===== src/rtl/sys_timer_ctrl.sv =====
// rtl/sys_timer_ctrl.sv - machine timer compare/interrupt controller behind a single-outstanding register port
// Holds mtimecmp, enable and fire count; drives mtip and serves a tear-free mtime read via a high-word snapshot.
module sys_timer_ctrl #(
  parameter int ADDR_W = 5,
  parameter int CNT_W  = 8
) (
  input  logic              clk,
  input  logic              rst_n,
  input  logic [31:0]       time_lo,
  input  logic [31:0]       time_hi,
  input  logic              req_valid,
  output logic              req_ready,
  input  logic              req_we,
  input  logic [ADDR_W-1:0] req_addr,
  input  logic [31:0]       req_wdata,
  output logic              rsp_valid,
  input  logic              rsp_ready,
  output logic [31:0]       rsp_rdata,
  output logic              rsp_err,
  output logic              mtip
);

  localparam logic [ADDR_W-1:0] A_CMP_LO   = ADDR_W'(32'h00);
  localparam logic [ADDR_W-1:0] A_CMP_HI   = ADDR_W'(32'h04);
  localparam logic [ADDR_W-1:0] A_CTRL     = ADDR_W'(32'h08);
  localparam logic [ADDR_W-1:0] A_STATUS   = ADDR_W'(32'h0C);
  localparam logic [ADDR_W-1:0] A_MTIME_LO = ADDR_W'(32'h10);
  localparam logic [ADDR_W-1:0] A_MTIME_HI = ADDR_W'(32'h14);
  localparam logic [CNT_W-1:0]  CNT_MAX    = '1;

  typedef enum logic {S_IDLE = 1'b0, S_RESP = 1'b1} state_t;

  state_t            r_state;
  state_t            w_state_next;
  logic [31:0]       r_cmp_lo;
  logic [31:0]       r_cmp_hi;
  logic              r_en;
  logic [CNT_W-1:0]  r_cnt;
  logic [31:0]       r_snap_hi;
  logic              r_mtip;
  logic [31:0]       r_rdata;
  logic              r_err;

  logic              w_hit;
  logic              w_fire;
  logic              w_rise;
  logic              w_accept;
  logic              w_bad;
  logic              w_wr;
  logic              w_clr;
  logic              w_snap;
  logic [31:0]       w_status;
  logic [31:0]       w_rdata;

  assign w_hit  = {time_hi, time_lo} >= {r_cmp_hi, r_cmp_lo};
  assign w_fire = r_en & w_hit;
  // The count tracks the edge at which mtip itself goes high.
  assign w_rise = w_fire & ~r_mtip;

  assign w_accept = (r_state == S_IDLE) && req_valid;
  assign w_bad    = (req_addr[1:0] != 2'b00) || (req_addr > A_MTIME_HI) ||
                    (req_we && ((req_addr == A_MTIME_LO) || (req_addr == A_MTIME_HI)));
  assign w_wr     = w_accept && req_we && !w_bad;
  assign w_clr    = w_wr && (req_addr == A_STATUS);
  assign w_snap   = w_accept && !req_we && !w_bad && (req_addr == A_MTIME_LO);

  always_comb begin
    w_status              = '0;
    w_status[8 +: CNT_W]  = r_cnt;
    w_status[0]           = w_hit;
  end

  always_comb begin
    w_rdata = '0;
    if (!req_we && !w_bad) begin
      case (req_addr)
        A_CMP_LO:   w_rdata = r_cmp_lo;
        A_CMP_HI:   w_rdata = r_cmp_hi;
        A_CTRL:     w_rdata = {31'b0, r_en};
        A_STATUS:   w_rdata = w_status;
        A_MTIME_LO: w_rdata = time_lo;
        A_MTIME_HI: w_rdata = r_snap_hi;
        default:    w_rdata = '0;
      endcase
    end
  end

  always_ff @(posedge clk or negedge rst_n) begin
    if (!rst_n) begin
      r_state <= S_IDLE;
    end else begin
      r_state <= w_state_next;
    end
  end

  always_comb begin
    w_state_next = r_state;
    case (r_state)
      S_IDLE:  if (req_valid) w_state_next = S_RESP;
      S_RESP:  if (rsp_ready) w_state_next = S_IDLE;
      default: w_state_next = S_IDLE;
    endcase
  end

  always_comb begin
    req_ready = (r_state == S_IDLE);
    rsp_valid = (r_state == S_RESP);
  end

  always_ff @(posedge clk or negedge rst_n) begin
    if (!rst_n) begin
      r_rdata <= '0;
      r_err   <= 1'b0;
    end else if (w_accept) begin
      r_rdata <= w_rdata;
      r_err   <= w_bad;
    end
  end

  always_ff @(posedge clk or negedge rst_n) begin
    if (!rst_n) begin
      r_cmp_lo  <= '1;
      r_cmp_hi  <= '1;
      r_en      <= 1'b0;
      r_snap_hi <= '0;
    end else begin
      if (w_wr && (req_addr == A_CMP_LO)) r_cmp_lo <= req_wdata;
      if (w_wr && (req_addr == A_CMP_HI)) r_cmp_hi <= req_wdata;
      if (w_wr && (req_addr == A_CTRL))   r_en     <= req_wdata[0];
      if (w_snap)                         r_snap_hi <= time_hi;
    end
  end

  always_ff @(posedge clk or negedge rst_n) begin
    if (!rst_n) begin
      r_mtip <= 1'b0;
      r_cnt  <= '0;
    end else begin
      r_mtip <= w_fire;
      if (w_clr) begin
        r_cnt <= '0;
      end else if (w_rise && (r_cnt != CNT_MAX)) begin
        r_cnt <= r_cnt + 1'b1;
      end
    end
  end

  assign rsp_rdata = r_rdata;
  assign rsp_err   = r_err;
  assign mtip      = r_mtip;

endmodule


===== config.mk =====
export PLATFORM = ihp-sg13g2
export DESIGN_NAME = sys_timer_ctrl
export DESIGN_NICKNAME = d
export VERILOG_FILES = /design/src/rtl/sys_timer_ctrl.sv
export SDC_FILE = /design/constraint.sdc
export NUM_CORES = 1
export LEC_CHECK = 0
export ABC_AREA = 1
export BUFFER_PORTS_ARGS = -buffer_cell sg13g2_buf_2
export CAP_MARGIN = 40
export CORE_ASPECT_RATIO = 2
export CORE_UTILIZATION = 55
export DETAILED_ROUTE_END_ITERATION = 10
export HOLD_SLACK_MARGIN = 0.06
export PLACE_DENSITY = 0.89
export SETUP_SLACK_MARGIN = 0.3
export SLEW_MARGIN = 20
export SYNTH_ARGS = -nofsm -noshare
export SYNTH_HDL_FRONTEND = slang
export SYNTH_SLANG_ARGS = --single-unit

===== constraint.sdc =====
create_clock -name clk -period 1.6 [get_ports clk]
set_input_delay 0.16 -clock clk [delete_from_list [all_inputs] [get_ports clk]]
set_output_delay 0.16 -clock clk [all_outputs]
set_load 0.02 [all_outputs]

* After elaboration in Yosys (flattened, before gate mapping)
Cells that the tools add are included.
Storage, ports and cells: output and inout bits 36, bits in writable memories 0, memory bits (read-only) 0, latch bits 0, memories kept 0, word-level logic and storage cells 50, input bits 106, bits in registers 140
Cells by class: reduce and logical (&&, ||, !) cells 21, eq/ne operators 6, $add $sub $neg 1, $mul 0, div/mod/pow operators 0, magnitude comparators 2, bitwise gates (word level) 4, muxes and demuxes 7, shift-type cells 0
Operators by type and width (number):
- $pmux W32 S6 | 1
- $ge A64 B64 Y1 | 1
- $mux W32 | 1
- $mux W8 | 2
- $logic_and A1 B1 Y1 | 13
- $eq A5 B4 Y1 const B | 2
- $eq A5 B5 Y1 const B | 2
- $add A8 B1 Y8 const B | 1
- $ne A8 B8 Y1 const B | 1
- $eq A5 B3 Y1 const B | 1
- $gt A5 B5 Y1 const B | 1
- $logic_not A5 Y1 | 1
- $reduce_bool A2 Y1 | 2
- $logic_or A1 B1 Y1 | 3
- $and A1 B1 Y1 | 2
- $logic_not A1 Y1 | 2
- $mux W1 | 2
- $not A1 Y1 | 2
- $pmux W1 S2 | 1

* Depth between registers and ports, before layout
Gate-level depths: netlist of the first run.
depth after elaboration 8, depth in mapped cells 23, gate-level depth less buffers 22

* Worst setup path after synthesis of the first run
No wires, ideal clock.
kind reg-to-reg, from register r_cmp_hi[27], to register r_cnt[1], path slack 119 ps, cell stages (with the launch flop) 17, data required time 1482 ps, period minus slack after synthesis 1481 ps, data arrival time 1363 ps, cell sequence dfrbpq_1 nor2_2 a21oi_2 nor2b_2 inv_2 nor3_2 nor2b_2 nand4_1 nand2b_1 nor3_2 nand2_2 nand2_2 nand3_1 buf_4 nand2_2 nand2_2 nand2_2
Between the ends: longest elaborated chain between the ends 5
Ends and longest elaborated chain:
- from (decl) | RTL line 36 | logic [31:0] r_cmp_hi;
- from (signal assigned) | RTL line 128 | if (w_wr && (req_addr == A_CMP_HI)) r_cmp_hi <= req_wdata;
- $ge A64 B64 Y1 | RTL line 55 | assign w_hit = {time_hi, time_lo} >= {r_cmp_hi, r_cmp_lo};
- $and A1 B1 Y1 | RTL line 56 | assign w_fire = r_en & w_hit;
- $and A1 B1 Y1 | RTL line 58 | assign w_rise = w_fire & ~r_mtip;
- $logic_and A1 B1 Y1 | RTL line 142 | end else if (w_rise && (r_cnt != CNT_MAX)) begin
- $reduce_bool A2 Y1 (no source line)
- to (signal assigned) | RTL line 143 | r_cnt <= r_cnt + 1'b1;
- to (decl) | RTL line 38 | logic [CNT_W-1:0] r_cnt;
Every way passes these cells. A chain may end at the register's enable or synchronous reset.

* Worst setup path after layout of the first run
from register r_cmp_hi[30], to register r_cnt[5]
Same word-level chain as after synthesis.

==> flow_metrics.tcl, run 1 <==
set metrics [dict create \
    gp_congestion 0.5419 \
    n_fill_cell 954 \
    htree_num_levels 5 \
    setup_viol 10 \
    start_util 0.5645 \
    dpl_cell_area_sq_um 16210 \
    drt_iter0_drc 861 \
    num_io_pins 142 \
    fanout_violations 1 \
    clockRootBuffer "buf_8" \
    grt.total_usage 0.1413 \
    ys_warn_count 1 \
    fin_crit_sh 1.165 \
    worst-path-max-fanout 7 \
    syn_to_final_growth_pct 36.75 \
    tritoncts "built" \
    clk_latency_ns 0.37 \
    min_period_ns 1.865 \
    synth.yosys.seq_area_share 0.4956 \
    total_power_w 0.01008 \
    io_buffer_count 141 \
    ir_drop_mv 11.15 \
    dieArea_sq_um 38170 \
    synth.avg_cell_area_sq_um 14.21 \
    maxCapViolations 0 \
    vias_per_cell 6.486 \
    crit_path_frequent_cell "nand2_2" \
    powerDensity_nw_per_um2 532.4 \
    fin_nets 1485 \
    grt_overflow 0 \
    cp.arrival_ns 2.11 \
    rsz0062_at_grt "yes" \
    synthTopCellsByArea "dfrbpq_1 (50%), nand2_1 (12%), o21ai_1 (11%)" \
    critical_path_required_ns 1.85 \
    drcViolationCount 0 \
    clk_path_buf_depth 3 \
    max_stage_delay_ns 0.20 \
    worst-path-buf-inv 1 \
    dr_total_vias 9009 \
    synth.net_count 1080 \
    num_antenna_cells 0 \
    antenna_found_initial 0 \
    die_x_um 147.2 \
    worstSetupStartpointType "flop" \
    finalClockSkew_ns 0.007208 \
    crit_path_top_delay_cell "dfrbpq_2" \
    ys_seq_elements 140 \
    finalWirelength_mm 40.45 \
    ant_nets 0 \
    grt_pass1_vias 8358 \
    yosysUniqueCellTypes 31 \
    preCtsSetupSlack_ns -0.1525 \
    hold_violations 0 \
    grt_pass1_wl_mm 60.25 \
    n_tap_cell 0 \
    p_leak_nw 515.9 \
    clk_pin_slew_ns 0.03 \
    grt_max_degree 17 \
    drt_first_pass_iters 5 \
    dp_cells 1258 \
    synth.cell_area_sq_um 13840 \
    worst_slew_pin_slew_ns 0.3272 \
    cp-end-kind "flop" \
    core_area_sq_um 24520 \
    stdcell_count 1389 \
    slew_violations 0 \
    cts_sinks 140 \
    final_util 0.7719 \
    critical_path.top_delay_family "simple AND/OR/NAND/NOR gates" \
    synth_top_cell_by_area "dfrbpq_1" \
    std_cell_rows 58 \
    design_area_sq_um 18930 \
    status "finished with violations" \
    violations "max-fanout violations, negative setup slack" \
    synth_cells 974 \
    fmax_mhz 536.3 \
    final_layout_size_suffix_gt1_frac 0.2016 \
    worstPathCellList "inv_4 > o21ai_1 > nor3_2 > nand3_1 > nor2b_2 > nand4_1 > nand2b_2 > nor3_2 > nand2_2 > nand2_2 > nand3_1 > nand2_2 > nand2_2 > nand2_2" \
    relSlewSlack 0.8695 \
    die_h_um 259.3 \
    wl_per_cell_um 29.12 \
    finalWorstSetupSlack_ns -0.2646 \
    hold_path.class "input pin to async pin" \
    synth_top_area_frac 0.4956 \
    dp_hpwl_mm 27.76 \
    cts_made_buffers 49 \
    worstSetupPathType "flop to flop" \
]
-- cell usage after synthesis (all sizes together) --
| master | instances |
|---|---|
| o21ai | 172 |
| nand2 | 252 |
| a22oi | 25 |
| nand4 | 14 |
| dfrbpq | 140 |
| xor2 | 1 |
| nand2b | 18 |
| nor3 | 25 |
| a221oi | 16 |
| nor2b | 10 |
| nand3b | 2 |
| mux2 | 16 |
| and2 | 6 |
| a21oi | 21 |
| a21o | 2 |
| nor2 | 56 |
| nand3 | 16 |
| buf | 41 |
| inv | 134 |
| and3 | 2 |
| nor4 | 4 |
| xnor2 | 1 |
-- path summary, 6_finish.rpt --
kind | to | cells after the start | slack (ns) | from
setup / recovery | r_cnt[5] | 14 | -0.26 | r_cmp_hi[30]
hold / removal | r_cmp_lo[28] | 1 | 0.07 | rst_n
setup reg to reg | r_cnt[5] | 14 | -0.26 | r_cmp_hi[30]
hold reg to reg | rsp_rdata[13] | 2 | 0.29 | rsp_rdata[13]
max in group asynchronous | r_cmp_hi[14] | 4 | 0.98 | rst_n
min in group clk | rsp_err | 4 | 0.08 | req_valid
-- metrics by stage --
step / hold WS (ns) / setup TNS (ns)
final: 0.07054 / -2.460
after global routing: 0.06104 / -4.180
after CTS: 0.06074 / -0.7214
after detailed placement: 0.2814 / -1.196
after global placement: 0.2769 / -0.4074
after floorplan: 0.2415 / 0
-- logic make-up (layout without fill, tap and decap cells) --
group | after synthesis | count (layout) | synth area share
AOI/OAI and AO/OA | 236 | 236 | 0.1651
xor gates and xnor gates | 2 | 2 | 0.002098
buffers and inverters | 175 | 590 | 0.07827
DFF | 140 | 140 | 0.4956
muxes | 16 | 16 | 0.02098
and+or+nand+nor | 405 | 405 | 0.2380
-- power breakdown --
group / total [W] / switching [W] / internal, W
clock: 0.00430 / 0.00132 / 0.00298
combinational: 0.000787 / 0.000440 / 0.000346
sequential: 0.00499 / 0.0000681 / 0.00492
total: 0.0101 / 0.00183 / 0.00825
-- flip-flops by register name (all words and copies together), names as in the netlist --
signal	count
mtip	1
r_cmp_hi	32
r_cmp_lo	32
r_cnt	8
r_en	1
r_snap_hi	32
rsp_err	1
rsp_rdata	32
rsp_valid	1
-- cells in the final DEF, fill, tap and decap left out, drive strengths merged --
master and count:
mux2 16, xor2 1, buf 385, o21ai 172
nand3 16, nand2b 18, nor3 25, and2 6
inv 146, a221oi 16, xnor2 1, nor2 56
a22oi 25, a21o 2, nand3b 2, dfrbpq 140
nor4 4, a21oi 21, nand2 252, and3 2
nor2b 10, dlygate4sd3 59, nand4 14
-- area by class of cell --
class,instances,area [sq um],area share
clock inverters,12,65.32,0.003451
inverters,134,751.2,0.03969
flip-flops and latches,140,6866,0.3628
repair buffers,395,3779,0.1997
multi-input cells,659,5960,0.3149
clock buffers,49,1504,0.07947
-- routing by layer --
layer / global-route usage / wire, um / share of wire / up-vias
Metal4: 0.04079 / 5951 / 0.15 / 7
Metal2: 0.3721 / 19790 / 0.49 / 4087
Metal3: 0.1776 / 14690 / 0.36 / 772
Metal5: 0 / 26 / 0.00064 / -
Metal1: - / - / - / 4143
-- what timing repair did --
item | in CTS | in global routing
hold endpoints to repair | 92 | 0
endpoints found under the setup margin | 34 | 86
gates resized for setup | 10 | 20
cloned | 0 | 0
hold buffers | 59 | 0
setup buffers | 7 | 4
pin swaps | 5 | 6
Power figures use the tool's default switching activity.
==> run 2: changes to the inputs <==
- CORE_MARGIN: default -> 22
- SETUP_SLACK_MARGIN: 0.3 -> 0.05
==> run 2 against run 1 <==
Against the previous run: the flow still finishes with violations (max-fanout violations, negative setup slack); via count rose by 1.3%; register-to-register slack improved by 0.02 ns; final cell count rose by 0.14%; setup slack improved by 0.018 ns; clock power barely moved.
==> flow_metrics.tcl, run 2 (synthesis gave the netlist of run 1 again) <==
set metrics [dict create \
    powerDensity_nw_per_um2 531.4 \
    reg2regPathDepth 14 \
    wl_per_cell_um 29.91 \
    worst_slew_pin_slew_ns 0.4001 \
    htree_num_levels 5 \
    n_fill_cell 976 \
    cp-end-kind "flop" \
    tritoncts "built" \
    hold_violations 0 \
    violations "max-fanout violations, negative setup slack" \
    cts_made_buffers 49 \
    grtUsagemetal3 0.1635 \
    metal4_usage 0.02993 \
    total_power_w 0.01010 \
    grt_pass1_vias 8295 \
    regToRegSetupSlack_ns -0.25 \
    start_util 0.5549 \
    syn_to_final_growth_pct 37.36 \
    finalWirelength_mm 41.60 \
    p_seq_frac 0.494 \
    min_period_ns 1.846 \
    die_h_um 268.3 \
    vias_per_cell 6.561 \
    clockRootBuffer "buf_8" \
    core_area_sq_um 24940 \
    status "finished with violations" \
    num_io_pins 142 \
    seq_area_sq_um 6873 \
    worst-path-buf-inv 3 \
    drt_iter0_drc 870 \
    layout_common_cells "nand2_1 (228), o21ai_1 (172), buf_2 (162)" \
    max_stage_delay_ns 0.21 \
    ir_drop_mv 10.70 \
    final_layout_size_suffix_gt1_frac 0.1999 \
    p_leak_nw 542.6 \
    p_clk_frac 0.428 \
    mostFrequentLayoutCell "nand2_1" \
    critical_path_required_ns 1.86 \
    std_cell_rows 59 \
    routed-wl-metal4_mm 6.462 \
    finalWorstSetupSlack_ns -0.2464 \
    grt_overflow 0 \
    dieArea_sq_um 41910 \
    netSwitchingFraction 0.1826 \
    dr_total_vias 9126 \
    critical_path.top_delay_family "simple AND/OR/NAND/NOR gates" \
    drcViolationCount 0 \
    grt.total_usage 0.1307 \
    worst-path-max-fanout 7 \
    metal2_usage 0.3535 \
    io_buffer_count 141 \
    rsz0062_at_grt "yes" \
    gp_congestion 0.5468 \
    n_tap_cell 0 \
    fanout_violations 1 \
    antenna_found_initial 0 \
    clk_path_buf_depth 3 \
    cts_sinks 140 \
    p_int_w 0.008258 \
    worstPathCellList "xor2_1 > inv_2 > nor3_2 > inv_1 > nor3_2 > nand4_1 > nand2b_2 > nor3_2 > nand2_2 > nand2_2 > nand3_1 > buf_2 > nand3_1 > nand2_2" \
    die_x_um 156.2 \
    num_antenna_cells 0 \
    worstSetupStartpointType "flop" \
    relSlewSlack 0.8404 \
    p_comb_frac 0.079 \
    grt_pass1_wl_mm 60.13 \
    metal2_length_mm 19.84 \
    crit_path_top_delay_cell "nand4_1" \
    ant_nets 0 \
    dp_hpwl_mm 28.15 \
    clk_latency_ns 0.37 \
    fin_crit_sh 1.154 \
    slew_violations 0 \
    final_util 0.7622 \
    fmax_mhz 541.6 \
    netSwitchingPower_w 0.001845 \
    finalClockSkew_ns 0.004432 \
    grt_max_degree 17 \
    cp.arrival_ns 2.10 \
    hold_path.class "input pin to flop" \
    worstSetupPathType "flop to flop" \
    drt_first_pass_iters 5 \
    cp.depth 14 \
    preCtsSetupSlack_ns -0.1330 \
    maxCapViolations 0 \
    grt-busiest-layer "Metal2" \
    whs_path_depth 3 \
    clk_pin_slew_ns 0.02 \
    wl_metal3_mm 15.29 \
    setup_viol 10 \
    multi_input_area_sq_um 5969 \
    fin_nets 1487 \
]
## run 2: area by class of cell
type                    instances  share of cell area
inverters                     134             0.03961
clock inverters                12            0.003436
clock buffers                  49             0.07912
repair buffers                397              0.2023
multi-input cells             659              0.3140
flip-flops and latches        140              0.3615
## run 2: layer usage
metal / vias to the layer above / part of all wire
Metal1: 4140 / -
Metal2: 4186 / 0.48
Metal3: 796 / 0.37
Metal4: 4 / 0.16
Metal5: - / 0.000096
## run 2: timing repair
action / CTS / global route
endpoints found under the setup margin: 9 / 22
cloned: 0 / 0
setup buffers: 6 / 13
hold buffers: 66 / 3
pin swaps: 3 / 18
hold endpoints to repair: 99 / 3
gates resized for setup: 4 / 23
## run 2: final timing paths
kind,from,endpoint
setup / recovery,r_cmp_hi[22],r_cnt[1]
hold / removal,time_lo[17],rsp_rdata[17]
setup reg to reg,r_cmp_hi[22],r_cnt[1]
hold reg to reg,rsp_err,rsp_err
max in group asynchronous,rst_n,r_snap_hi[11]
min in group asynchronous,rst_n,r_snap_hi[24]
## run 2: worst min-delay path, cell delays in order
cell      delay, ns
buf_2          0.06
a221oi_1       0.08
o21ai_1        0.08
## run 2: power by group through the flow
stage	sequential [W]	clock (W)	combinational [W]
final	0.00499	0.00432	0.000793
after global routing	0.00500	0.00447	0.000857
after CTS	0.00498	0.00428	0.000730
after detailed placement	0.00501	0	0.000615
after global placement	0.00501	0	0.000597
after floorplan	0.00501	0	0.000263
## run 2: through the flow
| step | setup TNS, ns | hold slack (ns) | instances | area (sq um) |
|---|---|---|---|---|
| after floorplan | 0 | 0.2415 | 974 | 13840 |
| after global placement | -0.3627 | 0.2781 | 1245 | 16090 |
| after detailed placement | -0.9878 | 0.2803 | 1245 | 16090 |
| after CTS | -0.6560 | 0.06332 | 1377 | 18800 |
| after global routing | -3.430 | 0.06273 | 1391 | 19010 |
| final | -1.953 | 0.08015 | 1391 | 19010 |
